===== src/rtl/uart_rx_ctrl.sv =====
// UART receive sequencer: 2-flop synchronizer, 16x tick generator and a single FSM
// that samples start/data/stop bits mid-bit and presents bytes via valid/ack.
module uart_rx_ctrl #(
  parameter int CLK_HZ     = 50000000,
  parameter int BAUD       = 9600,
  parameter int OVERSAMPLE = 16
) (
  input  logic       CLOCK_50,
  input  logic       reset,
  input  logic       DataIn,
  input  logic       rdAck,
  output logic [7:0] DataOut,
  output logic       charRX,
  output logic       frameErr,
  output logic       overrun,
  output logic       busy
);

  localparam int DIV = CLK_HZ / (BAUD * OVERSAMPLE);
  localparam int TW  = (DIV > 1) ? $clog2(DIV) : 1;

  typedef enum logic [1:0] {IDLE, START, DATA, STOP} state_t;

  state_t          state, state_n;
  logic            sync1, rx_s;
  logic [TW-1:0]   tcnt, tcnt_n;
  logic            tick;
  logic [3:0]      sub, sub_n;
  logic [2:0]      bitcnt, bitcnt_n;
  logic [7:0]      shift, shift_n;
  logic            armed, armed_n;
  logic            load, ferr_set;

  assign tick = (state != IDLE) && (tcnt == TW'(DIV - 1));
  assign busy = (state != IDLE);

  always_comb begin
    state_n  = state;
    sub_n    = sub;
    bitcnt_n = bitcnt;
    shift_n  = shift;
    armed_n  = 1'b0;
    load     = 1'b0;
    ferr_set = 1'b0;
    tcnt_n   = (state == IDLE || tick) ? '0 : tcnt + 1'b1;
    unique case (state)
      IDLE: begin
        // armed only re-arms after the line has been seen high, so a held-low
        // line (break or post-error) cannot start a new frame
        armed_n = armed | rx_s;
        if (armed && !rx_s) begin
          state_n  = START;
          sub_n    = '0;
          bitcnt_n = '0;
          armed_n  = 1'b0;
        end
      end
      START: begin
        if (tick) begin
          if (sub == 4'd7) begin
            sub_n    = '0;
            bitcnt_n = '0;
            state_n  = rx_s ? IDLE : DATA;
          end else begin
            sub_n = sub + 1'b1;
          end
        end
      end
      DATA: begin
        if (tick) begin
          sub_n = sub + 1'b1;
          if (sub == 4'd15) begin
            shift_n  = {rx_s, shift[7:1]};
            bitcnt_n = bitcnt + 1'b1;
            if (bitcnt == 3'd7) state_n = STOP;
          end
        end
      end
      STOP: begin
        if (tick) begin
          sub_n = sub + 1'b1;
          if (sub == 4'd15) begin
            state_n  = IDLE;
            load     = rx_s;
            ferr_set = !rx_s;
          end
        end
      end
      default: state_n = IDLE;
    endcase
  end

  always_ff @(posedge CLOCK_50 or negedge reset) begin
    if (!reset) begin
      state  <= IDLE;
      sync1  <= 1'b1;
      rx_s   <= 1'b1;
      tcnt   <= '0;
      sub    <= '0;
      bitcnt <= '0;
      shift  <= '0;
      armed  <= 1'b0;
    end else begin
      state  <= state_n;
      sync1  <= DataIn;
      rx_s   <= sync1;
      tcnt   <= tcnt_n;
      sub    <= sub_n;
      bitcnt <= bitcnt_n;
      shift  <= shift_n;
      armed  <= armed_n;
    end
  end

  // A load takes priority over a same-cycle acknowledge; set beats clear on flags.
  always_ff @(posedge CLOCK_50 or negedge reset) begin
    if (!reset) begin
      DataOut  <= '0;
      charRX   <= 1'b0;
      frameErr <= 1'b0;
      overrun  <= 1'b0;
    end else begin
      if (load) begin
        DataOut <= shift;
        charRX  <= 1'b1;
      end else if (rdAck && charRX) begin
        charRX <= 1'b0;
      end

      if (load && charRX && !rdAck) overrun <= 1'b1;
      else if (rdAck)               overrun <= 1'b0;

      if (ferr_set)   frameErr <= 1'b1;
      else if (rdAck) frameErr <= 1'b0;
    end
  end

endmodule


===== config.mk =====
export PLATFORM = ihp-sg13g2
export DESIGN_NAME = uart_rx_ctrl
export DESIGN_NICKNAME = d
export VERILOG_FILES = /design/src/rtl/uart_rx_ctrl.sv
export SDC_FILE = /design/constraint.sdc
export NUM_CORES = 1
export LEC_CHECK = 0
export ABC_AREA = 0
export BUFFER_PORTS_ARGS = -buffer_cell sg13g2_buf_2
export CAP_MARGIN = 20
export CELL_PAD_IN_SITES_DETAIL_PLACEMENT = 0
export CELL_PAD_IN_SITES_GLOBAL_PLACEMENT = 1
export CORE_MARGIN = 35
export CORE_UTILIZATION = 53
export CTS_BUF_LIST = sg13g2_buf_2 sg13g2_buf_4 sg13g2_buf_8
export DETAILED_ROUTE_END_ITERATION = 10
export PLACE_DENSITY_LB_ADDON = 0.1
export SYNTH_ARGS = -nofsm -noshare
export SYNTH_HDL_FRONTEND = slang
export SYNTH_SLANG_ARGS = --single-unit
export TNS_END_PERCENT = 50

===== constraint.sdc =====
create_clock -name CLOCK_50 -period 2.5 [get_ports CLOCK_50]
set_input_delay 0.25 -clock CLOCK_50 [delete_from_list [all_inputs] [get_ports CLOCK_50]]
set_output_delay 0.25 -clock CLOCK_50 [all_outputs]
set_load 0.02 [all_outputs]

==> results of run 1 <==
[synthesized netlist by cell type, types with 3 or more instances]
cell type  instances  share of area, %
nand3_1            7               2.0
xor2_1             4               1.8
buf_2              3              0.85
o21ai_1           11               3.1
nand2_1            9               2.0
mux2_1            17               9.6
inv_1              7               1.2
nor4_1             3               1.0
dfrbpq_1          40                61
nand2b_1           6               1.7
a22oi_1            3               1.0
xnor2_1            4               1.8
a21oi_1            3              0.85
nor2_1            18               4.1
and4_1             3               1.4
nand4_1            6               2.0
[metal layers]
| metal | share of wire (%) | track usage, % | vias up | wire length (microns) |
|---|---|---|---|---|
| Metal1 | - | - | 641 | - |
| Metal2 | 53 | 7.78 | 582 | 2630 |
| Metal3 | 46 | 5.33 | 19 | 2290 |
| Metal4 | 1.3 | 0 | 0 | 64 |
| Metal5 | 0 | 0 | - | 0 |
[cells by family (layout without fill, tap and decap cells)]
kind of cell           Yosys count  in the layout
AND/OR/NAND/NOR                 63             63
flip-flops                      40             40
AO/OA/AOI/OAI                   19             19
multiplexers                    17             17
buffers and inverters           10             39
XOR/XNOR                         8              8
[metrics by stage]
step | util, % | area (sq um) | power [W]
6_report | 63.0 | 3520 | 0.00132
5_1_grt | 63.0 | 3520 | 0.00137
4_1_cts | 63.0 | 3520 | 0.00133
3_5_place_dp | 60.6 | 3390 | 0.00107
3_3_place_gp | 60.6 | 3390 | 0.00106
2_1_floorplan | - | 3220 | 0.00104
[final cells by class]
| type | instances | area, sq um | area share, % |
|---|---|---|---|
| Clock buffer | 9 | 131 | 3.72 |
| Inverter | 7 | 38.1 | 1.08 |
| Multi-Input combinational cell | 107 | 1190 | 34.0 |
| Sequential cell | 40 | 1960 | 55.7 |
| Timing Repair Buffer | 23 | 194 | 5.52 |
[report_power, final]
group | internal [W] | switching [W] | total, W
registers | 0.000934 | 0.0000386 | 0.000973
logic | 0.0000421 | 0.0000425 | 0.0000846
clock network | 0.000132 | 0.000133 | 0.000265
total | 0.00111 | 0.000214 | 0.00132
[placed cells by master (no fill, tap or decap), drive strengths merged]
cell type / count
nand3b: 1
or3: 1
and4: 3
nor2: 18
nor4: 4
a22oi: 3
and3: 1
nand4: 6
xnor2: 4
inv: 7
nand2: 9
nand3: 7
or2: 1
a21o: 2
o21ai: 11
and2: 2
nor2b: 1
xor2: 4
nor3: 2
a21oi: 3
or4: 1
nand2b: 6
buf: 32
dfrbpq: 40
mux2: 17
[state kept, by name (all words and copies together) (netlist names)]
name and flops:
state 2, sub 4, sync1 1, charRX 1
rx_s 1, frameErr 1, armed 1, shift 8
DataOut 8, tcnt 9, bitcnt 3, overrun 1
[critical path, stage by stage (launching register included)]
cell and delay (ps):
dfrbpq_1 200, nand2b_1 120, or4_1 270, nor4_1 320, buf_1 260, mux2_1 200
[worst max path at each step]
stage / from / to / slack, ps / depth (start not counted)
2_1_floorplan: tcnt[7]$_DFF_PN0_ / DataOut[0]$_DFFE_PN0P_ / 1370 / 5
3_3_place_gp: tcnt[5]$_DFF_PN0_ / DataOut[5]$_DFFE_PN0P_ / 1070 / 5
3_5_place_dp: tcnt[7]$_DFF_PN0_ / DataOut[2]$_DFFE_PN0P_ / 1010 / 5
4_1_cts: tcnt[7]$_DFF_PN0_ / DataOut[2]$_DFFE_PN0P_ / 990 / 5
5_1_grt: tcnt[7]$_DFF_PN0_ / DataOut[4]$_DFFE_PN0P_ / 900 / 5
6_report: tcnt[7]$_DFF_PN0_ / DataOut[2]$_DFFE_PN0P_ / 1010 / 5
==> metrics.md, run 1 <==
| Metric | Value |
|---|---|
| Final estimated routing congestion in global placement | `~0.49` |
| Layout area overhead | `9.24%` |
| Leak Pwr | `147 nW` |
| Clock transition at path regs | `around 40 ps` |
| Worst Hold Path EP | `sync1$_DFF_PN1_` |
| IO buf count | `15` |
| IO Pins | `16` |
| Max-fanout violation count | `0` |
| Reg2Reg Launch Point | `tcnt[7]$_DFF_PN0_` |
| Simple-Gate Fraction of Synth Area | `a little under a fifth` |
| Pre-CTS setup slack | `between 1000 and 1500 ps` |
| Worst skew pair latency | `220 ps` |
| Fmax | `roughly 0.67 GHz` |
| Critical-path maximum fanout | `8` |
| DR vias | `~1200` |
| Compound-Gate Fraction of Synth Area | `under 10%` |
| Register bit total from synthesis | `40` |
| Setup slack after layout | `1010 ps` |
| ANT cells | `0` |
| ANT nets after route | `0` |
| Worst-case clock buffer depth | `2` |
| Worst rel slew slack | `87.0%` |
| MaxCap Viol Count | `0` |
| Ys Warns | `1` |
| Drc violations | `0` |
| CTS Buf Count | `9` |
| Crit start category | `register` |
| First-pass GRT wire length | `approximately 8000 microns` |
| Mapped Cells | `157` |
| XOR/XNOR Fraction of Synth Area | `roughly 3.6%` |
| Number of buffers added for setup after CTS | `0` |
| Placed insts | `~180` |
| Hold crit path type | `input pin to register` |
| Final period util | `roughly 60%` |
| R2R setup slack | `approximately 1000 ps` |
| Minimum clock period | `between 1000 and 1500 ps` |
| CTS tree | `built` |
| Initial Utilization | `roughly 58%` |
| Routed WL per cell | `roughly 27 microns` |
| FILL cells | `about 270` |
| Setup crit end kind | `register` |
| Via density | `about 6.7` |
| Core area | `approximately 0.0056 sq mm` |
| Hpwl dp | `approximately 3800 microns` |
| Worst hold slack | `around 140 ps` |
| CTS resizes | `0` |
| Top FF cell, synth | `dfrbpq_1` |
| Worst-Margin Slew | `between 300 and 400 ps` |
| # rows | `19` |
| Share of layout cells above drive strength 1 | `between 10% and 20%` |
| Detailed Route WL | `between 4000 and 5000 microns` |
| Max-slew violation count | `0` |
| Die height | `between 100 and 150 microns` |
| Setup TNS | `0 ps` |
| Largest net degree at the start of global routing | `9` |
| First-pass DRT Iterations | `4` |
| Vias in the first global route | `1277` |
| Count of unique library cells instantiated by Yosys | `26` |
| Clk sinks | `40` |
| Hold depth | `2` |
| Final Hold Fails | `0` |
| Worst Min Path Start | `DataIn` |
| Peak VDD IR | `2.99 mV` |
| Arr. time, crit path | `roughly 1600 ps` |
| All-layer global routing usage | `3.22%` |
| Starting DRT DRC Count | `59` |
| Post-Syn Nets | `about 160` |
| Setup violations, final | `0` |
| Initial antenna violation count | `0` |
| CTS root buf | `buf_4` |
| Mapped Area | `0.00322 sq mm` |
| GRT overflow | `0` |
| H-tree lvl count | `3` |
| Largest family of logic cells by synthesized area | `simple AND/OR/NAND/NOR gates` |
| Tapcell Cnt | `0` |
| Status | `finished clean` |
| RSZ-0062 raised after global routing | `no` |
| Register area share after synthesis | `60.9%` |
| Chip Width | `around 150 microns` |
| Worst Reg2Reg Path Length in Cells | `5` |
| Non-Filler Instances | `around 190` |
| FF-to-FF End | `DataOut[2]$_DFFE_PN0P_` |
| PwrDens | `376 mW/mm^2` |
| Final net count | `about 190` |
| Post-synthesis mux area share | `9.58%` |
| Die area | `between 0.02 and 0.025 sq mm` |
| Hold-fix buffers, CTS | `0` |
| Crit path kind | `register to register` |
| Worst Path Required | `about 2600 ps` |
| Layout Skew | `just over 6 ps` |
| Syn avg cell area | `20.5 sq um` |
Power figures use the tool's default switching activity.
==> run 2: changes to the inputs <==
--- a/config.mk
+++ b/config.mk
@@ -11,7 +11,7 @@
 export CELL_PAD_IN_SITES_DETAIL_PLACEMENT = 0
 export CELL_PAD_IN_SITES_GLOBAL_PLACEMENT = 1
 export CORE_MARGIN = 35
-export CORE_UTILIZATION = 53
+export CORE_UTILIZATION = 45
 export CTS_BUF_LIST = sg13g2_buf_2 sg13g2_buf_4 sg13g2_buf_8
 export DETAILED_ROUTE_END_ITERATION = 10
 export PLACE_DENSITY_LB_ADDON = 0.1
==> constraint.sdc (replaced) <==
create_clock -name CLOCK_50 -period 1.25 [get_ports CLOCK_50]
set_input_delay 0.125 -clock CLOCK_50 [delete_from_list [all_inputs] [get_ports CLOCK_50]]
set_output_delay 0.125 -clock CLOCK_50 [all_outputs]
set_load 0.02 [all_outputs]
==> run 2 against run 1 <==
Effect of this change: register-to-register slack got worse by 940 ps; largest cell class unchanged; global-route usage fell by 0.18 points; utilization decreased by 7.1 points; first-iteration DRC count grew 12%; combinational power rose to 2.9 times the previous value; via count rose by 3.8%; clock skew shrank 0.99 ps; flip-flop and latch count unchanged; sequential power increased by 96%.
==> metrics.md, run 2 (synthesis gave the netlist of run 1 again) <==
| Metric | Value |
|---|---|
| Status | `finished clean` |
| All-layer global routing usage | `3.04% (-0.18 points)` |
| Worst hold slack | `37.1 ps (-104 ps)` |
| IO Pins | `16 (unchanged)` |
| Cell family with most CP delay | `simple AND/OR/NAND/NOR gates` |
| Crit path capture | `bitcnt[0]$_DFFE_PN0P_` |
| Sequential power share | `71.1% (-2.5 points)` |
| Drc violations | `0 (unchanged)` |
| Tapcell Cnt | `0 (unchanged)` |
| # rows | `21 (+2)` |
| Arr. time, crit path | `1290 ps (-310 ps)` |
| Busiest grt layer | `Metal2` |
| Routed WL per cell | `24.7 microns (-7.8%)` |
| Clk sinks | `40 (unchanged)` |
| Worst-case clock buffer depth | `2 (unchanged)` |
| FF-to-FF End | `bitcnt[0]$_DFFE_PN0P_` |
| CP max stage cell | `or4_1` |
| Worst Path Required | `1360 ps (-1240 ps)` |
| Largest register by flop count | `tcnt` |
| Setup violations, final | `0 (unchanged)` |
| GR Util Metal3 | `4.95% (-0.38 points)` |
| Crit path cell chain | `nand2b_1 > or4_1 > o21ai_1 > nand4_1 > buf_2 > mux2_1` |
| Starting DRT DRC Count | `66 (+12%)` |
| ANT cells | `0 (unchanged)` |
| ANT nets after route | `0 (unchanged)` |
| Max-slew violation count | `0 (unchanged)` |
| Via density | `6.14 (-8.1%)` |
| Setup crit end kind | `register` |
| Fmax | `0.847 GHz (+26%)` |
| CP Depth | `6 (+1)` |
| R2R setup slack | `70 ps (-940 ps)` |
| Minimum clock period | `1180 ps (-312 ps)` |
| Final estimated routing congestion in global placement | `0.472 (-3.1%)` |
| Clock transition at path regs | `40 ps (about the same)` |
| Gate power share | `9.1% (+2.7 points)` |
| CTS root buf | `buf_4` |
| Reg2Reg Launch Point | `tcnt[5]$_DFF_PN0_` |
| Psw | `0.000451 W (+110%)` |
| Vias in the first global route | `1373 (+7.5%)` |
| Share of layout cells above drive strength 1 | `16.2% (+2.7 points)` |
| Critical-path maximum fanout | `3 (-5)` |
| Leak Pwr | `207 nW (+40%)` |
| Final net count | `216 (+13%)` |
| Crit path kind | `register to register` |
| Final period util | `94.5% (+35 points)` |
| H-tree lvl count | `3 (unchanged)` |
| First-pass GRT wire length | `8310 microns (+4.0%)` |
| Top flop regs | `tcnt x9, DataOut x8, shift x8` |
| MaxCap Viol Count | `0 (unchanged)` |
| Initial antenna violation count | `0 (unchanged)` |
| Metal2 usage | `7.46% (-0.32 points)` |
| Worst rel slew slack | `90.7% (+3.7 points)` |
| Worst skew pair latency | `220 ps (about the same)` |
| RSZ-0062 raised after global routing | `yes` |
| Non-Filler Instances | `210 (+13%)` |
| IO buf count | `15 (unchanged)` |
| Largest register FFs | `9 (unchanged)` |
| CTS tree | `built` |
| Pre-CTS setup slack | `3.60 ps (-1010 ps)` |
| Max-fanout violation count | `0 (unchanged)` |
| GRT overflow | `0 (unchanged)` |
| Worst Reg2Reg Path Length in Cells | `6 (+1)` |
| Chip Width | `155 microns (+4.5%)` |
| Net Sw Frac | `16.7% (+0.55 points)` |
| Most frequent cells in the layout | `dfrbpq_1 (40), buf_1 (23), buf_2 (21)` |
| Metal4 Use GR | `0% (unchanged)` |
| Largest net degree at the start of global routing | `9 (unchanged)` |
| Crit start category | `register` |
| Placed insts | `199 (+12%)` |
| Setup slack after layout | `68.9 ps (-938 ps)` |
| Clock power share | `19.9% (about the same)` |
| Final Hold Fails | `0 (unchanged)` |
| Detailed Route WL | `5190 microns (+4.1%)` |
| PwrDens | `719 mW/mm^2 (+91%)` |
| Most common cell after layout, fill and taps aside | `dfrbpq_1` |
| CP bufs+invs | `1 (unchanged)` |
| Die height | `155 microns (+4.5%)` |
| Critical Path Start | `tcnt[5]$_DFF_PN0_` |
| Peak VDD IR | `4.14 mV (+38%)` |
| DR vias | `1289 (+3.8%)` |
| Initial Utilization | `48.0% (-9.6 points)` |
| Internal power | `0.00224 W (+100%)` |
| Layout Skew | `5.14 ps (-0.993 ps)` |
| Worst-Margin Slew | `234 ps (-93.4 ps)` |
| Die area | `0.0239 sq mm (+9.2%)` |
| Hpwl dp | `4060 microns (+6.2%)` |
| Layout area overhead | `16.3%` |
| Slowest Stage Delay on Critical Path | `250 ps (-70 ps)` |
| Core area | `0.00671 sq mm (+20%)` |
| CTS Buf Count | `9 (unchanged)` |
| Hold crit path type | `input pin to register` |
| First-pass DRT Iterations | `4 (unchanged)` |
run 2: cell count changes in the layout (fill, tap and decap cells not counted), sizes merged:
cell,change
dlygate4sd3,+1
buf,+23
run 2: worst reg2reg max path: stages (launching register included):
cell      delay (ps)
dfrbpq_1         180
nand2b_1         110
or4_1            250
o21ai_1          150
nand4_1          140
buf_2            120
mux2_1           130
run 2: worst min path at each step:
stage | from | slack [ps] | to | cells past startpoint
floorplan | DataIn | 180 | sync1$_DFF_PN1_ | 1
global placement | sync1$_DFF_PN1_ | 180 | rx_s$_DFF_PN1_ | 0
detailed placement | sync1$_DFF_PN1_ | 180 | rx_s$_DFF_PN1_ | 0
CTS | DataIn | 5 | sync1$_DFF_PN1_ | 2
global route | rdAck | 30 | overrun$_DFFE_PN0P_ | 2
finish | rdAck | 40 | overrun$_DFFE_PN0P_ | 2
run 2: stage by stage:
step                      power, W  cell area, sq um  utilization, %  TNS, ps
final                      0.00269              3740            55.8        0
after global routing       0.00279              3740            55.8    -32.4
after CTS                  0.00272              3700            55.2        0
after detailed placement   0.00218              3570            53.3        0
after global placement     0.00216              3570            53.3        0
after floorplan            0.00207              3220               -        0
run 2: layer usage:
metal | vias up | routed length, microns
Metal1 | 688 | -
Metal2 | 587 | 2820
Metal4 | 0 | 85
Metal5 | - | 0
Metal3 | 14 | 2280
run 2: power by group through the flow:
stage | sequential (W) | clock (W) | combinational [W]
after floorplan | 0.00195 | 0 | 0.000127
after global placement | 0.00193 | 0 | 0.000234
after detailed placement | 0.00194 | 0 | 0.000243
after CTS | 0.00191 | 0.000557 | 0.000248
after global routing | 0.00192 | 0.000594 | 0.000278
final | 0.00191 | 0.000535 | 0.000244
run 2: timing repair:
item / in CTS / in global routing
hold endpoints to repair: 0 / 1
setup buffers: 0 / 1
endpoints found under the setup margin: 0 / 25
hold buffers: 0 / 1
gates resized for setup: 0 / 4
run 2: layout make-up:
type,instances,area [sq um]
clock buffer,9,131
fill,353,2960
inverter,7,38.1
multi-input combinational,107,1200
sequential,40,1960
timing repair buffer,47,412
==> run 3: changes to the inputs <==
--- a/config.mk
+++ b/config.mk
@@ -14,7 +14,9 @@
 export CORE_UTILIZATION = 45
 export CTS_BUF_LIST = sg13g2_buf_2 sg13g2_buf_4 sg13g2_buf_8
 export DETAILED_ROUTE_END_ITERATION = 10
+export HOLD_SLACK_MARGIN = 0.1
 export PLACE_DENSITY_LB_ADDON = 0.1
+export RECOVER_POWER = 100
 export SYNTH_ARGS = -nofsm -noshare
 export SYNTH_HDL_FRONTEND = slang
 export SYNTH_SLANG_ARGS = --single-unit
==> run 3 against run 2 <==
Effect of this change: clock power is essentially flat; critical path depth is the same; worst hold slack gained 140 ps; die area is the same; via count is essentially flat; global-route usage is essentially flat; final area shrank 0.19%; combinational power is essentially flat; register-to-register slack is essentially flat; cell count grew 0.48%; largest cell class unchanged.
==> metrics.md, run 3 (synthesis gave the netlist of run 1 again) <==
| Metric | Value |
|---|---|
| Metal2 WL | `2820 microns (-0.28%)` |
| Leak Pwr | `205 nW (-0.73%)` |
| WL Metal3 | `2270 microns (-0.26%)` |
| Via density | `6.10 (-0.55%)` |
| # rows | `21 (unchanged)` |
| ANT nets after route | `0 (unchanged)` |
| PwrDens | `721 mW/mm^2 (+0.31%)` |
| Setup violations, final | `0 (unchanged)` |
| Final estimated routing congestion in global placement | `0.472 (unchanged)` |
| Routed wl Metal4 | `78 microns (-8.2%)` |
| RSZ-0062 raised after global routing | `yes` |
| First-pass DRT Iterations | `4 (unchanged)` |
| Chip Width | `155 microns (unchanged)` |
| CTS Buf Count | `9 (unchanged)` |
| Arr. time, crit path | `1290 ps (about the same)` |
| Final net count | `217 (+0.46%)` |
| IO Pins | `16 (unchanged)` |
| Max-slew violation count | `0 (unchanged)` |
| Critical-path maximum fanout | `3 (unchanged)` |
| Largest net degree at the start of global routing | `9 (unchanged)` |
| Hold crit path type | `input pin to async pin` |
| CTS tree | `built` |
| Worst Reg2Reg Path Length in Cells | `6 (unchanged)` |
| Final period util | `94.5% (about the same)` |
| MaxCap Viol Count | `0 (unchanged)` |
| Fmax | `0.847 GHz (about the same)` |
| Vias in the first global route | `1380 (+0.51%)` |
| Drc violations | `0 (unchanged)` |
| Crit path kind | `register to register` |
| Max-fanout violation count | `0 (unchanged)` |
| Worst Path Required | `1360 ps (about the same)` |
| Crit start category | `register` |
| Largest register FFs | `9 (unchanged)` |
| Final Core Density | `55.7% (-0.11 points)` |
| Share of layout cells above drive strength 1 | `9.95% (-6.2 points)` |
| Layout Skew | `6.00 ps (+0.856 ps)` |
| Detailed Route WL | `5160 microns (-0.42%)` |
| Worst rel slew slack | `90.7% (about the same)` |
| Die height | `155 microns (unchanged)` |
| All-layer global routing usage | `3.03% (-0.0041 points)` |
| Layout area overhead | `16.1%` |
| ANT cells | `0 (unchanged)` |
| Final Hold Fails | `0 (unchanged)` |
| Hpwl dp | `4060 microns (unchanged)` |
| Starting DRT DRC Count | `61 (-7.6%)` |
| Clock transition at path regs | `40 ps (about the same)` |
| H-tree lvl count | `3 (unchanged)` |
| Largest register by flop count | `tcnt` |
| Top flop regs | `tcnt x9, DataOut x8, shift x8` |
| Peak VDD IR | `3.75 mV (-9.3%)` |
| Multi-input gate area | `0.00120 sq mm (unchanged)` |
| CTS root buf | `buf_4` |
| Power Total | `0.00270 W (+0.11%)` |
| FILL cells | `355 (+0.57%)` |
| Worst-Margin Slew | `234 ps (+0.0820 ps)` |
| Tapcell Cnt | `0 (unchanged)` |
| Initial antenna violation count | `0 (unchanged)` |
| DR vias | `1288 (-0.078%)` |
| GRT overflow | `0 (unchanged)` |
| Setup crit end kind | `register` |
| Die area | `0.0239 sq mm (unchanged)` |
| Clk sinks | `40 (unchanged)` |
| Routed WL per cell | `24.5 microns (-0.90%)` |
| IO buf count | `15 (unchanged)` |
| Minimum clock period | `1180 ps (-0.147 ps)` |
| Worst skew pair latency | `220 ps (about the same)` |
| Core area | `0.00671 sq mm (unchanged)` |
| Most frequent cells in the layout | `dfrbpq_1 (40), buf_1 (36), nor2_1 (18)` |
| Worst-case clock buffer depth | `2 (unchanged)` |
| Setup TNS | `0 ps (unchanged)` |
| First-pass GRT wire length | `8310 microns (unchanged)` |
| Most common cell after layout, fill and taps aside | `dfrbpq_1` |
| Initial Utilization | `48.0% (unchanged)` |
| FF+latch area | `0.00196 sq mm (unchanged)` |
| Status | `finished clean` |
-- run 3: changes by cell type in the layout (fill, tap and decap cells not counted), sizes merged --
cell	previous run	this run
dlygate4sd3	1	2
-- run 3: area by class of cell --
| class | count | area share (%) |
|---|---|---|
| Inverter | 7 | 1.02 |
| Sequential cell | 40 | 52.4 |
| Multi-Input combinational cell | 107 | 32.2 |
| Timing Repair Buffer | 48 | 10.8 |
| Clock buffer | 9 | 3.50 |
-- run 3: metrics by stage --
stage / hold slack, ps / setup slack, ps / cell area (sq um) / std cells
floorplan: 176 / 122 / 3220 / 157
global placement: 185 / 65.4 / 3570 / 199
detailed placement: 184 / 3.60 / 3570 / 199
CTS: 111 / 1.27 / 3740 / 210
global route: 177 / -11.6 / 3740 / 211
finish: 179 / 69.1 / 3740 / 211
-- run 3: worst max-delay path, stage by stage, from the launching register on --
cell	delay, ps
dfrbpq_1	180
nand2b_1	110
or4_1	250
o21ai_1	150
nand4_1	140
buf_2	120
mux2_1	130
-- run 3: worst paths after layout --
check	start	endpoint	slack, ps
max	tcnt[5]$_DFF_PN0_	bitcnt[0]$_DFFE_PN0P_	70
min	reset	bitcnt[1]$_DFFE_PN0P_	180
max reg2reg	tcnt[5]$_DFF_PN0_	bitcnt[0]$_DFFE_PN0P_	70
min reg2reg	sync1$_DFF_PN1_	rx_s$_DFF_PN1_	190
max in group asynchronous	reset	DataOut[2]$_DFFE_PN0P_	580
min in group CLOCK_50	sync1$_DFF_PN1_	rx_s$_DFF_PN1_	190
-- run 3: what timing repair did --
action | 4_1_cts | 5_1_grt
setup buffers | 0 | 1
resized for setup | 0 | 4
hold buffers | 2 | 0
endpoints found under the hold margin | 2 | 0
endpoints found under the setup margin | 0 | 25
-- run 3: where the power goes --
group,switching [W],internal [W]
sequential,0.0000453,0.00187
combinational,0.000134,0.000111
clock,0.000273,0.000264
total,0.000453,0.00224
-- run 3: layer usage --
metal   track usage [%]  share of wire [%]
Metal2             7.46                 55
Metal3             4.93                 44
Metal4                0                1.5
Metal5                0                  0
